==> src/rtl/reg_sr_bank_pkg.sv <==
// rtl/reg_sr_bank_pkg.sv - shared constants and helpers for the filtered set/reset register bank
package reg_sr_bank_pkg;

  localparam int PRIO_CLR  = 0;
  localparam int PRIO_SET  = 1;
  localparam int PRIO_HOLD = 2;

  localparam int FILT_MIN = 1;
  localparam int FILT_MAX = 15;

  // Bits needed to hold counts 0..filt-1; never less than one bit.
  function automatic int cnt_width(input int filt);
    int w;
    w = 1;
    while ((1 << w) < filt) w++;
    return w;
  endfunction

endpackage

==> src/rtl/reg_sr_bit.sv <==
// rtl/reg_sr_bit.sv - one register bit with filtered active-low set/clear and sticky conflict flag
module reg_sr_bit
  import reg_sr_bank_pkg::*;
#(
  parameter logic INIT_BIT = 1'b0,
  parameter int   PRIO     = PRIO_CLR,
  parameter int   FILT     = 1
) (
  input  logic clk,
  input  logic rst,
  input  logic en,
  input  logic d,
  input  logic set_n,
  input  logic clr_n,
  input  logic conflict_clr,
  output logic q,
  output logic conflict
);

  localparam int            CW      = cnt_width(FILT);
  localparam logic [CW-1:0] CNT_TOP = CW'(FILT - 1);
  localparam logic [CW-1:0] CNT_ONE = CW'(1);

  logic [CW-1:0] set_cnt;
  logic [CW-1:0] clr_cnt;
  logic          set_qual;
  logic          clr_qual;
  logic          both_qual;
  logic          q_next;

  // A request qualifies only once its counter has reached the top while still low.
  assign set_qual  = !set_n && (set_cnt == CNT_TOP);
  assign clr_qual  = !clr_n && (clr_cnt == CNT_TOP);
  assign both_qual = set_qual && clr_qual;

  always_comb begin
    q_next = q;
    if (both_qual) begin
      if (PRIO == PRIO_CLR)      q_next = 1'b0;
      else if (PRIO == PRIO_SET) q_next = 1'b1;
      else                       q_next = q;
    end else if (clr_qual) begin
      q_next = 1'b0;
    end else if (set_qual) begin
      q_next = 1'b1;
    end else if (en) begin
      q_next = d;
    end
  end

  always_ff @(posedge clk) begin
    if (rst) begin
      set_cnt  <= '0;
      clr_cnt  <= '0;
      q        <= INIT_BIT;
      conflict <= 1'b0;
    end else begin
      set_cnt  <= set_n ? '0 : ((set_cnt == CNT_TOP) ? set_cnt : set_cnt + CNT_ONE);
      clr_cnt  <= clr_n ? '0 : ((clr_cnt == CNT_TOP) ? clr_cnt : clr_cnt + CNT_ONE);
      q        <= q_next;
      // A fresh conflict outranks a simultaneous flag clear.
      if (both_qual)         conflict <= 1'b1;
      else if (conflict_clr) conflict <= 1'b0;
    end
  end

endmodule

==> src/rtl/reg_sr_bank.sv <==
// rtl/reg_sr_bank.sv - WIDTH independent filtered set/reset register bits with sticky conflict flags
module reg_sr_bank
  import reg_sr_bank_pkg::*;
#(
  parameter int               WIDTH = 8,
  parameter logic [WIDTH-1:0] INIT  = '0,
  parameter int               PRIO  = PRIO_CLR,
  parameter int               FILT  = 1
) (
  input  logic             clk,
  input  logic             rst,
  input  logic             en,
  input  logic [WIDTH-1:0] d,
  input  logic [WIDTH-1:0] set_n,
  input  logic [WIDTH-1:0] clr_n,
  input  logic             conflict_clr,
  output logic [WIDTH-1:0] q,
  output logic [WIDTH-1:0] conflict
);

  if (FILT < FILT_MIN || FILT > FILT_MAX) begin : g_bad_filt
    $error("reg_sr_bank: FILT must be in 1..15");
  end
  if (PRIO < PRIO_CLR || PRIO > PRIO_HOLD) begin : g_bad_prio
    $error("reg_sr_bank: PRIO must be 0, 1 or 2");
  end

  for (genvar i = 0; i < WIDTH; i++) begin : g_bit
    reg_sr_bit #(
      .INIT_BIT (INIT[i]),
      .PRIO     (PRIO),
      .FILT     (FILT)
    ) u_bit (
      .clk          (clk),
      .rst          (rst),
      .en           (en),
      .d            (d[i]),
      .set_n        (set_n[i]),
      .clr_n        (clr_n[i]),
      .conflict_clr (conflict_clr),
      .q            (q[i]),
      .conflict     (conflict[i])
    );
  end

endmodule

==> config.mk <==
export PLATFORM = asap7
export DESIGN_NAME = reg_sr_bank
export DESIGN_NICKNAME = d
export VERILOG_FILES = /design/src/rtl/reg_sr_bank_pkg.sv /design/src/rtl/reg_sr_bit.sv /design/src/rtl/reg_sr_bank.sv
export SDC_FILE = /design/constraint.sdc
export NUM_CORES = 1
export LEC_CHECK = 0
export ABC_AREA = 1
export BUFFER_PORTS_ARGS = -buffer_cell BUFx2_ASAP7_75t_R
export CORE_MARGIN = 1
export CORE_UTILIZATION = 52
export CORNER = BC
export CTS_BUF_LIST = BUFx16f_ASAP7_75t_R
export DETAILED_ROUTE_END_ITERATION = 12
export MAX_ROUTING_LAYER = M5
export PLACE_DENSITY = 0.82
export RECOVER_POWER = 50
export SYNTH_ARGS = -nofsm -noshare
export SYNTH_HDL_FRONTEND = slang
export SYNTH_SLANG_ARGS = --single-unit
export TNS_END_PERCENT = 20
==> constraint.sdc <==
# times in ps, capacitances in fF
create_clock -name clk -period 103 [get_ports clk]
set_input_delay 20.6 -clock clk [delete_from_list [all_inputs] [get_ports clk]]
set_output_delay 20.6 -clock clk [all_outputs]
set_load 2 [all_outputs]
Word-level counts from Yosys, hierarchy flattened
Index checks and enable logic that the tools add are counted.
{"block": "word_totals", "ff_bits": 32, "out_inout_bits": 16, "elab_cells": 169}
{"block": "op_classes", "add_sub_neg": 16, "mux": 25, "bitwise_logic": 16, "reduce_logical": 80}
{"cell": "3-bit OR reduction", "count": 24}
{"cell": "2-bit nonzero test", "count": 16}
{"cell": "1-bit 2-to-1 mux", "count": 25}
{"cell": "1-bit logical AND", "count": 24}
{"cell": "1-bit adder, second input constant", "count": 16}
{"cell": "1-bit logical NOT", "count": 16}
{"cell": "1-bit NOT", "count": 16}

Logic depth before layout (Yosys ltp)
Gate-level depths: netlist (run 1).
{"block": "depth", "ltp_word": 4, "mapped_depth": 4, "depth_no_buf": 4}

Modules after synthesis
From an unflattened synthesis (run 1), not the netlist that was laid out.
{"block": "hier_totals", "cells_unflattened": 168, "area_unflattened_um2": 20.645}
{"mod": "reg_sr_bit", "n_inst": 8, "cells_per_inst": 21, "area_each_um2": 2.581, "seq_area_each_um2": 1.166}

Worst setup path before layout (run 1)
OpenSTA, ideal clock, no wires.
{"block": "synth_path", "path_type": "input to register", "startpoint": "in rst", "endpoint": "reg g_bit[0].u_bit.q", "setup_ps": 15.1, "arrival_ps": 69.5, "required_ps": 87.9, "setup_slack_ps": 18.4, "stages": 4, "n_path_buf": 1, "path_cell_list": "BUFx6f > INVx4 > OAI21x1 > AOI21x1"}
{"block": "synth_between", "elab_chain_cells": 1}
{"element": "from (decl)", "line_no": "reg_sr_bank.sv:11", "rtl": "input logic rst,"}
{"element": "3-bit OR reduction (no source line)"}
{"element": "to (signal assigned)", "line_no": "reg_sr_bit.sv:60", "rtl": "q <= q_next;"}
{"element": "to (decl)", "line_no": "reg_sr_bit.sv:16", "rtl": "output logic q,"}
No other way between the ends.
A chain may end at the register's enable or synchronous reset.

Final worst setup path (run 1)
{"block": "layout_path", "startpoint": "reg g_bit[3].u_bit.q", "endpoint": "out q[3]"}
{"element": "from (decl)", "line_no": "reg_sr_bit.sv:16"}
{"element": "from (signal assigned)", "line_no": "reg_sr_bit.sv:60"}
{"element": "to (decl)", "line_no": "reg_sr_bank.sv:17", "rtl": "output logic [WIDTH-1:0] q,"}
No word-level cell between the ends.

==> results of run 1 <==
## state kept, by name (all words and copies together) (netlist names)
signal                count
g_bit.u_bit.conflict      8
g_bit.u_bit.clr_cnt       8
g_bit.u_bit.set_cnt       8
g_bit.u_bit.q             8
## area by class of cell
class,count,area (sq um),share of cell area
Clock buffer,5,1.60,0.0591
Clock inverter,3,0.146,0.00538
Inverter,42,1.91,0.0704
Multi-Input combinational cell,80,7.93,0.292
Sequential cell,32,9.33,0.344
Tap cell,46,1.34,0.0495
Tie cell,16,0.700,0.0258
Timing Repair Buffer,52,4.16,0.153
## worst max-delay path: stages, from the launching register on
cell                  delay (ps)
DFFHQNx1_ASAP7_75t_R          39
INVx1_ASAP7_75t_R              8
BUFx3_ASAP7_75t_R             14
## cell usage after synthesis
| library cell | n |
|---|---|
| NOR2x1_ASAP7_75t_R | 30 |
| NOR2x2_ASAP7_75t_R | 2 |
| OAI21x1_ASAP7_75t_R | 8 |
| NAND2x1_ASAP7_75t_R | 16 |
| AOI21x1_ASAP7_75t_R | 16 |
| DFFHQNx1_ASAP7_75t_R | 32 |
| TIELOx1_ASAP7_75t_R | 1 |
| BUFx6f_ASAP7_75t_R | 1 |
| BUFx12f_ASAP7_75t_R | 1 |
| INVx2_ASAP7_75t_R | 1 |
| AND2x2_ASAP7_75t_R | 6 |
| INVx1_ASAP7_75t_R | 40 |
| AND2x4_ASAP7_75t_R | 2 |
| BUFx2_ASAP7_75t_R | 16 |
| INVx4_ASAP7_75t_R | 1 |
## power groups by stage
stage,Clock [mW],Combinational (mW),Sequential [mW]
after floorplan,0,0.108,0.506
after global placement,0,0.138,0.507
after detailed placement,0,0.139,0.508
after CTS,0.653,0.155,0.498
after global routing,0.667,0.163,0.498
final,0.647,0.156,0.498
## layout by cell type (no fill, tap or decap), drive strengths merged
master	count
BUF	57
DFFHQN	32
TIELO	16
NOR2	32
AOI21	16
INV	45
AND2	8
NAND2	16
OAI21	8
## metal layers
| metal | track usage | vias up | part of all wire |
|---|---|---|---|
| M1 | - | 577 | - |
| M2 | 0.113 | 600 | 0.39 |
| M3 | 0.108 | 61 | 0.46 |
| M4 | 0.0238 | 32 | 0.070 |
| M5 | 0.0333 | 0 | 0.073 |
| M6 | - | 0 | 0 |
| M7 | - | - | 0 |
## cells by family after synthesis
group,share of synthesized area
buffers and inverters,0.167
AND/OR/NAND/NOR,0.247
flip-flops,0.449
AO/OA/AOI/OAI,0.135
other,0.00211
## final timing paths
| kind | startpoint | slack [ps] | end |
|---|---|---|---|
| max | g_bit[3].u_bit.q$_SDFFE_PP0P_ | -9 | q[3] |
| min | clr_n[7] | 6 | g_bit[7].u_bit.q$_SDFFE_PP0P_ |
| max reg2reg | g_bit[5].u_bit.q$_SDFFE_PP0P_ | 9 | g_bit[5].u_bit.q$_SDFFE_PP0P_ |
| min reg2reg | g_bit[4].u_bit.clr_cnt$_SDFF_PP0_ | 45 | g_bit[4].u_bit.q$_SDFFE_PP0P_ |
## timing repair
| item | CTS | global route |
|---|---|---|
| setup buffers | 6 | 2 |
| pin swaps | 0 | 0 |
| endpoints found under the setup margin | 16 | 16 |
| resized for setup | 16 | 1 |
==> flow_summary.yaml, run 1 <==
sta:
  post-route-min-period_ps: 112
  clock-skew-final_ps: 1.56
  fin_worst_hold_slack_ps: 6.44
  grt_setup_unrepaired: "true"
  maxSlewViolCount: 0
  setup_total_negative_slack_ps: -124
  finalSetupViolations: 16
  maximum_clock_frequency_mhz: 8910
  slew-limit-headroom: 0.823
  min_period_over_period: 1.09
  tightest_slew_ps: 56.5
  finalHoldViolCount: 0
  final_critical_path_setup_slack_ps: -9.22
clocking:
  max-clock-path-buffers: 2
  cts.clk_slew.worst_paths_ps: 7
  htree_num_levels: 2
  clock_insertion_delay_at_the_later_pin_of_the_skew_report_ps: 31
  cts_num_sinks: 32
  numCtsBuffers: 5
  cts_hold_buffers: 0
  cts.root.buffer_cell: "BUFx16f_ASAP7_75t_R"
  tritoncts_clock_tree: "done"
final_layout:
  finalNetCount: 257
  post_layout_nonfiller_instances: 276
  n_fill_cell: 239
  final_util: 0.697
  layout-area-overhead-vs-synth_pct: 30.5
  final_design_area_no_fill_sq_um: 27.1
  n_antenna_cell: 0
  post_route_cells_drive_above_1_share: 0.309
floorplan:
  dieHeight_microns: 8.32
  io_pins: 44
  core-area_sq_um: 38.9
  placementRows: 23
  chipWidth_microns: 8.32
  die-area_sq_um: 69.2
  initial_core_util: 0.534
synthesis:
  ys_types: 15
  synthTopCellsByArea: "DFFHQNx1_ASAP7_75t_R 45%, NOR2x1_ASAP7_75t_R 13%, AOI21x1_ASAP7_75t_R 9.0%"
  number_of_storage_elements_in_the_synthesis_netlist: 32
  synth-seq-area-share: 0.449
  dominant_cell_type_by_area_after_synthesis: "DFFHQNx1_ASAP7_75t_R"
  post_synth_inst_count: 173
  mappedNetlistArea_sq_um: 20.8
  netlist.area_leader.share: 0.449
  yosys_warnings: 1
  synthesis.area_per_instance_sq_um: 0.120
power:
  clock_power_share: 0.498
  finalPower_mw: 1.30
  sequentialPowerShare: 0.383
  cellInternalPower_mw: 1.01
  power.share.combinational: 0.120
  vdd_ir_drop_max_mv: 18.1
  power-per-cell-area_nw_per_um2: 48000
  swShare: 0.225
  power.leakage_nw: 15.9
  switching_power_mw: 0.293
hold_path:
  hold-path-cell-count: 3
  hp-class: "input pin to register"
detailed_routing:
  route.detailed.wl_per_inst_microns: 1.04
  vias: 1270
  total_drc_errors_in_the_routed_layout: 0
  viasPerCell: 4.60
  wl_m3_microns: 132
  drt-initial-drc-count: 5
  m4RoutedLength_microns: 20
  drt_pre_antenna_iters: 3
  detail-route-antenna-nets: 0
  route.layer.m2.wl_microns: 111
  routed_wl_microns: 286
worst_setup_path:
  cp_data_required_time_ps: 82
  timing.critical_path.to_type: "output port"
  ff2ff_path_depth: 4
  critPathKind: "register to output port"
  startpoint_type: "register"
  timing.critical_path.arrival_ps: 92
  timing.critical_path.fanout_max: 2
placed_design:
  total_placed_instance_area_sq_um: 24.4
  dp_worst_setup_slack_ps: -4.74
  detailed_place_hpwl_microns: 225
  buffer_ports.inserted: 43
  placedCellCount: 260
  gpl.final_weighted_congestion: 0.542
run_status:
  violations: "negative setup slack"
  outcome: "complete, but fails checks"
global_routing:
  groute.usage.overall: 0.0738
  first_pass_grt_wire_length_microns: 479
  grt_pass1_vias: 1247
  overflow: 0
  pin_count_of_the_biggest_net_entering_global_routing: 17
job:
  drv.max_cap_violation_count: 0
Power figures use the tool's default switching activity.
==> run 2, diff against run 1 <==
--- a/config.mk
+++ b/config.mk
@@ -11,9 +11,10 @@
 export CORE_UTILIZATION = 52
 export CORNER = BC
 export CTS_BUF_LIST = BUFx16f_ASAP7_75t_R
+export CTS_CLUSTER_SIZE = 10
 export DETAILED_ROUTE_END_ITERATION = 12
 export MAX_ROUTING_LAYER = M5
-export PLACE_DENSITY = 0.82
+export PLACE_DENSITY = 0.86
 export RECOVER_POWER = 50
 export SYNTH_ARGS = -nofsm -noshare
 export SYNTH_HDL_FRONTEND = slang
==> flow_summary.yaml, run 2 (same netlist as run 1, synthesis figures left out) <==
run_status:
  outcome: "complete, but fails checks"
  violations: "negative setup slack"
worst_setup_path:
  critical-path-top-delay-family: "flip-flops"
  timing.critical_path.arrival_ps: 93
  timing.critical_path.fanout_max: 2
  r2r_slack_ps: 8
  ff2ff_path_depth: 4
  critical_path.reg2reg.endpoint: "g_bit[4].u_bit.q$_SDFFE_PP0P_"
  max_stage_delay_cell_worst_path: "DFFHQNx1_ASAP7_75t_R"
  timing.critical_path.slowest_cell_delay_ps: 39
  crit_path_cell_trace: "INVx1 > BUFx3"
  cp_data_required_time_ps: 82
  critPathKind: "register to output port"
  crit-reg2reg-launch: "g_bit[4].u_bit.q$_SDFFE_PP0P_"
  cp.buffers_inverters: 2
  cp.depth: 2
  crit_path_start: "g_bit[7].u_bit.q$_SDFFE_PP0P_"
  startpoint_type: "register"
  timing.critical_path.to_type: "output port"
detailed_routing:
  drt-initial-drc-count: 11
  detail-route-antenna-nets: 0
  route.detailed.wl_per_inst_microns: 1.08
  vias: 1230
  drt_pre_antenna_iters: 2
  routed_wl_microns: 293
  viasPerCell: 4.52
  total_drc_errors_in_the_routed_layout: 0
final_layout:
  finalNetCount: 254
  n_fill_cell: 219
  n_antenna_cell: 0
  layout_common_cells: "41 x INVx1_ASAP7_75t_R, 32 x DFFHQNx1_ASAP7_75t_R, 30 x NOR2x1_ASAP7_75t_R, 27 x BUFx2_ASAP7_75t_R, 22 x BUFx3_ASAP7_75t_R"
  final_common_cell: "INVx1_ASAP7_75t_R"
  multi_input_comb_area_sq_um: 7.93
  area.sequential_sq_um: 9.33
  layout-area-overhead-vs-synth_pct: 29.0
  post_route_cells_drive_above_1_share: 0.296
placed_design:
  gpl.final_weighted_congestion: 0.525
  detailed_place_hpwl_microns: 239
  buffer_ports.inserted: 43
sta:
  grt_setup_unrepaired: "true"
  post-route-min-period_ps: 114
  setup_total_negative_slack_ps: -135
  tightest_slew_ps: 56.7
  finalHoldViolCount: 0
  finalSetupViolations: 16
  final_critical_path_setup_slack_ps: -10.9
  slew-limit-headroom: 0.823
  maxSlewViolCount: 0
  fin_worst_hold_slack_ps: 5.89
  maximum_clock_frequency_mhz: 8780
  clock-skew-final_ps: 1.49
  min_period_over_period: 1.11
power:
  power-per-cell-area_nw_per_um2: 48200
  power.leakage_nw: 15.6
  vdd_ir_drop_max_mv: 18.8
clocking:
  max-clock-path-buffers: 2
  cts.clk_slew.worst_paths_ps: 7
  htree_num_levels: 2
  cts.root.buffer_cell: "BUFx16f_ASAP7_75t_R"
  cts_num_sinks: 32
  tritoncts_clock_tree: "done"
  clock_insertion_delay_at_the_later_pin_of_the_skew_report_ps: 31
  cts_hold_buffers: 0
  numCtsBuffers: 5
global_routing:
  grt_pass1_vias: 1318
  overflow: 0
  groute.usage.overall: 0.0807
  first_pass_grt_wire_length_microns: 518
  pin_count_of_the_biggest_net_entering_global_routing: 17
floorplan:
  io_pins: 44
  chipWidth_microns: 8.32
  dieHeight_microns: 8.32
  core-area_sq_um: 38.9
  initial_core_util: 0.534
  placementRows: 23
  die-area_sq_um: 69.2
job:
  drv.max_cap_violation_count: 0
hold_path:
  start_point_of_the_worst_min_delay_path: "clr_n[3]"
  min_delay_worst_endpoint: "g_bit[3].u_bit.q$_SDFFE_PP0P_"
  hp-class: "input pin to register"
  hold-path-cell-count: 3
## run 2: changes by cell type in the layout (fill, tap and decap cells not counted)
| cell | before | now |
|---|---|---|
| BUFx3_ASAP7_75t_R | 25 | 22 |
| INVx2_ASAP7_75t_R | 3 | 2 |
## run 2: how the worst max path moves through the flow
stage | slack, ps | endpoint
2_1_floorplan | 18 | g_bit[0].u_bit.q$_SDFFE_PP0P_
3_3_place_gp | -4 | g_bit[1].u_bit.q$_SDFFE_PP0P_
3_5_place_dp | -4 | g_bit[1].u_bit.q$_SDFFE_PP0P_
4_1_cts | -12 | q[0]
5_1_grt | -14 | q[0]
6_report | -11 | q[7]
## run 2: through the flow
stage / util / std cells / total power [mW] / worst slack, ps / area (sq um)
after floorplan: - / 188 / 0.614 / 18.4 / 21.4
after global placement: 0.628 / 260 / 0.646 / -3.51 / 24.4
after detailed placement: 0.628 / 260 / 0.647 / -4.35 / 24.4
after CTS: 0.682 / 269 / 1.30 / -12.4 / 26.5
after global routing: 0.689 / 272 / 1.32 / -13.5 / 26.8
final: 0.689 / 272 / 1.29 / -10.9 / 26.8
## run 2: worst register-to-register path: stages (launching register included)
cell and delay, ps:
DFFHQNx1_ASAP7_75t_R 38, BUFx3_ASAP7_75t_R 17, NOR2x1_ASAP7_75t_R 9, NOR2x1_ASAP7_75t_R 13, AOI21x1_ASAP7_75t_R 9
## run 2: area by class of cell
class | count | area share
inverters | 42 | 0.0707
clock inverters | 2 | 0.00381
flip-flops and latches | 32 | 0.348
clock buffers | 5 | 0.0598
tie cells | 16 | 0.0261
multi-input cells | 80 | 0.296
well taps | 46 | 0.0501
repair buffers | 49 | 0.145
## run 2: power breakdown
group / leakage [nW] / switching [mW] / internal, mW
clock network: 1.68 / 0.196 / 0.445
registers: 5.02 / 0.00962 / 0.489
logic: 8.89 / 0.0823 / 0.0690
total: 15.6 / 0.288 / 1.00
## run 2: repair_timing
action,4_1_cts,5_1_grt
gates cloned,0,0
setup buffers,2,3
setup endpoints to repair,16,16
resized for setup,16,0
## run 2: routing by layer
metal	vias up	track usage	wire (microns)
M7	-	-	0
M5	0	0.0346	22
M3	53	0.114	123
M1	570	-	-
M2	583	0.122	122
M6	0	-	0
M4	24	0.0360	24
==> run 3, diff against run 2 <==
--- a/config.mk
+++ b/config.mk
@@ -7,6 +7,7 @@
 export LEC_CHECK = 0
 export ABC_AREA = 1
 export BUFFER_PORTS_ARGS = -buffer_cell BUFx2_ASAP7_75t_R
+export CORE_ASPECT_RATIO = 1.1
 export CORE_MARGIN = 1
 export CORE_UTILIZATION = 52
 export CORNER = BC
@@ -18,5 +19,7 @@
 export RECOVER_POWER = 50
 export SYNTH_ARGS = -nofsm -noshare
 export SYNTH_HDL_FRONTEND = slang
+export SYNTH_HIERARCHICAL = 1
+export SYNTH_MINIMUM_KEEP_SIZE = 0
 export SYNTH_SLANG_ARGS = --single-unit
 export TNS_END_PERCENT = 20
==> flow_summary.yaml, run 3 <==
power:
  finalPower_mw: 1.29
  vdd_ir_drop_max_mv: 11.5
  power-per-cell-area_nw_per_um2: 45700
  power.leakage_nw: 17.5
worst_setup_path:
  critical_path.reg2reg.endpoint: "g_bit[4].u_bit/q$_SDFFE_PP0P_"
  timing.critical_path.to_type: "output port"
  ff2ff_path_depth: 4
  startpoint_type: "register"
  critical-path-top-delay-family: "flip-flops"
  critPathKind: "register to output port"
  crit_path_cell_trace: "INVx1 > BUFx3"
  cp.buffers_inverters: 2
  max_stage_delay_cell_worst_path: "DFFHQNx1_ASAP7_75t_R"
  timing.critical_path.fanout_max: 2
  cp_data_required_time_ps: 82
  timing.critical_path.arrival_ps: 91
  r2r_slack_ps: 8
  timing.critical_path.slowest_cell_delay_ps: 38
  crit-reg2reg-launch: "g_bit[4].u_bit/q$_SDFFE_PP0P_"
synthesis:
  dominant_cell_type_by_area_after_synthesis: "DFFHQNx1_ASAP7_75t_R"
  ys_types: 11
  synth-seq-area-share: 0.452
  netlist.area_leader.share: 0.452
  async_sr_flop_fraction: 0
  dominantRegCellSynth: "DFFHQNx1_ASAP7_75t_R"
  yosys_warnings: 40
  mappedNetlistArea_sq_um: 20.6
  number_of_storage_elements_in_the_synthesis_netlist: 32
  synthTopCellsByArea: "DFFHQNx1_ASAP7_75t_R 45%, NOR2x1_ASAP7_75t_R 10%, AOI21x1_ASAP7_75t_R 9.0%"
  post_synth_inst_count: 168
  synth_commonest_cells: "32 x DFFHQNx1_ASAP7_75t_R, 32 x INVx1_ASAP7_75t_R, 24 x NOR2x1_ASAP7_75t_R, 16 x AOI21x1_ASAP7_75t_R, 16 x INVx2_ASAP7_75t_R"
  synthesis.area_per_instance_sq_um: 0.123
sta:
  maxSlewViolCount: 0
  min_period_over_period: 1.09
  clock-skew-final_ps: 1.33
  setup_total_negative_slack_ps: -109
  finalSetupViolations: 16
  slew-limit-headroom: 0.823
  finalHoldViolCount: 0
  final_critical_path_setup_slack_ps: -9.09
  tightest_slew_ps: 56.5
  grt_setup_unrepaired: "true"
  maximum_clock_frequency_mhz: 8920
  post-route-min-period_ps: 112
placed_design:
  buffer_ports.inserted: 43
  gpl.final_weighted_congestion: 0.528
  detailed_place_hpwl_microns: 240
global_routing:
  first_pass_grt_wire_length_microns: 512
  groute.usage.overall: 0.0769
  pin_count_of_the_biggest_net_entering_global_routing: 17
  grt_pass1_vias: 1366
  overflow: 0
floorplan:
  die-area_sq_um: 68.9
  core-area_sq_um: 38.5
  initial_core_util: 0.536
  chipWidth_microns: 8.01
  dieHeight_microns: 8.61
  placementRows: 24
  io_pins: 44
clocking:
  numCtsBuffers: 5
  max-clock-path-buffers: 2
  cts_hold_buffers: 0
  cts.clk_slew.worst_paths_ps: 7
  cts.root.buffer_cell: "BUFx16f_ASAP7_75t_R"
  cts_num_sinks: 32
  clock_insertion_delay_at_the_later_pin_of_the_skew_report_ps: 30
  htree_num_levels: 2
  tritoncts_clock_tree: "done"
final_layout:
  final_common_cell: "INVx1_ASAP7_75t_R"
  layout-area-overhead-vs-synth_pct: 37.2
  n_antenna_cell: 0
  finalNetCount: 264
  post_route_cells_drive_above_1_share: 0.410
  layout_common_cells: "34 x INVx1_ASAP7_75t_R, 32 x DFFHQNx1_ASAP7_75t_R, 27 x BUFx2_ASAP7_75t_R, 24 x NOR2x1_ASAP7_75t_R, 24 x BUFx3_ASAP7_75t_R"
detailed_routing:
  m4RoutedLength_microns: 23
  viasPerCell: 4.45
  route.layer.m2.wl_microns: 111
  detail-route-antenna-nets: 0
  total_drc_errors_in_the_routed_layout: 0
  vias: 1255
  routed_wl_microns: 284
  drt_pre_antenna_iters: 3
  drt-initial-drc-count: 2
  route.detailed.wl_per_inst_microns: 1.01
  wl_m3_microns: 131
hold_path:
  hold-path-cell-count: 3
  start_point_of_the_worst_min_delay_path: "clr_n[6]"
  hp-class: "input pin to register"
  min_delay_worst_endpoint: "g_bit[6].u_bit/q$_SDFFE_PP0P_"
job:
  drv.max_cap_violation_count: 0
run_status:
  violations: "negative setup slack"
  outcome: "complete, but fails checks"
-- run 3: cell count changes in the layout (fill, tap and decap cells not counted), moves of 6 or more --
| cell | before | now |
|---|---|---|
| NOR2x2_ASAP7_75t_R | 2 | 8 |
| OR2x2_ASAP7_75t_R | 0 | 8 |
| NOR2x1_ASAP7_75t_R | 30 | 24 |
| INVx2_ASAP7_75t_R | 2 | 14 |
| NAND2x1_ASAP7_75t_R | 16 | 8 |
| AND2x4_ASAP7_75t_R | 2 | 8 |
| AND2x2_ASAP7_75t_R | 6 | 0 |
| INVx1_ASAP7_75t_R | 41 | 34 |
-- run 3: per-layer routing --
| layer | up-vias | GRT usage | part of all wire |
|---|---|---|---|
| M7 | - | - | 0 |
| M6 | 0 | - | 0 |
| M5 | 0 | 0.0295 | 0.060 |
| M4 | 23 | 0.0325 | 0.081 |
| M3 | 55 | 0.117 | 0.46 |
| M2 | 589 | 0.111 | 0.39 |
| M1 | 588 | - | - |
-- run 3: worst max path at each step --
stage                                              from                             to  slack, ps  depth (start not counted)
after global routing      g_bit[4].u_bit/q$_SDFFE_PP0P_                           q[4]        -13                          2
after detailed placement                            rst  g_bit[4].u_bit/q$_SDFFE_PP0P_         -3                          4
after CTS                 g_bit[7].u_bit/q$_SDFFE_PP0P_                           q[7]        -10                          2
final                     g_bit[7].u_bit/q$_SDFFE_PP0P_                           q[7]         -9                          2
after floorplan           g_bit[0].u_bit/q$_SDFFE_PP0P_  g_bit[0].u_bit/q$_SDFFE_PP0P_         21                          3
after global placement                              rst  g_bit[3].u_bit/q$_SDFFE_PP0P_         -2                          4
-- run 3: cell families (layout without fill, tap and decap cells) --
family / count (synthesis) / count (layout) / share of synthesized area
AOI/OAI and AO/OA: 24 / 24 / 0.136
buffers and inverters: 48 / 106 / 0.113
DFF: 32 / 32 / 0.452
other: 8 / 16 / 0.0169
and+or+nand+nor: 56 / 56 / 0.282
-- run 3: worst register-to-register path: cells and delay by family, from the launching register on --
| kind | cells | stage delay (ps) |
|---|---|---|
| flops | 1 | 38 |
| compound gates | 1 | 9 |
| simple gates | 2 | 21 |
| buf+inv | 1 | 17 |
-- run 3: final cells by class --
class	instances	area, sq um
Fill cell	188	10.2
Sequential cell	32	9.33
Tap cell	48	1.40
Tie cell	16	0.700
Timing Repair Buffer	53	4.36
Inverter	48	2.30
Multi-Input combinational cell	80	8.63
Clock buffer	5	1.60
-- run 3: through the flow --
stage / hold WS (ps) / setup WS, ps / util / std cells / cell area (sq um)
after global routing: 5.78 / -12.8 / 0.736 / 282 / 28.3
after CTS: 6.41 / -9.57 / 0.734 / 281 / 28.3
after global placement: 38.0 / -1.64 / 0.675 / 271 / 26.0
after floorplan: 15.3 / 20.7 / - / 176 / 21.0
final: 6.88 / -9.09 / 0.736 / 282 / 28.3
after detailed placement: 38.5 / -3.07 / 0.675 / 271 / 26.0
-- run 3: what timing repair did --
| action | CTS | global route |
|---|---|---|
| gates cloned | 0 | 0 |
| setup buffers | 5 | 1 |
| gates resized for setup | 16 | 0 |
| setup endpoints to repair | 16 | 16 |
-- run 3: where the power goes --
group	internal [mW]	total (mW)	switching (mW)	leakage, nW
clock network	0.440	0.624	0.183	1.63
registers	0.489	0.502	0.0124	5.02
logic	0.0825	0.170	0.0870	10.8
total	1.01	1.29	0.283	17.5
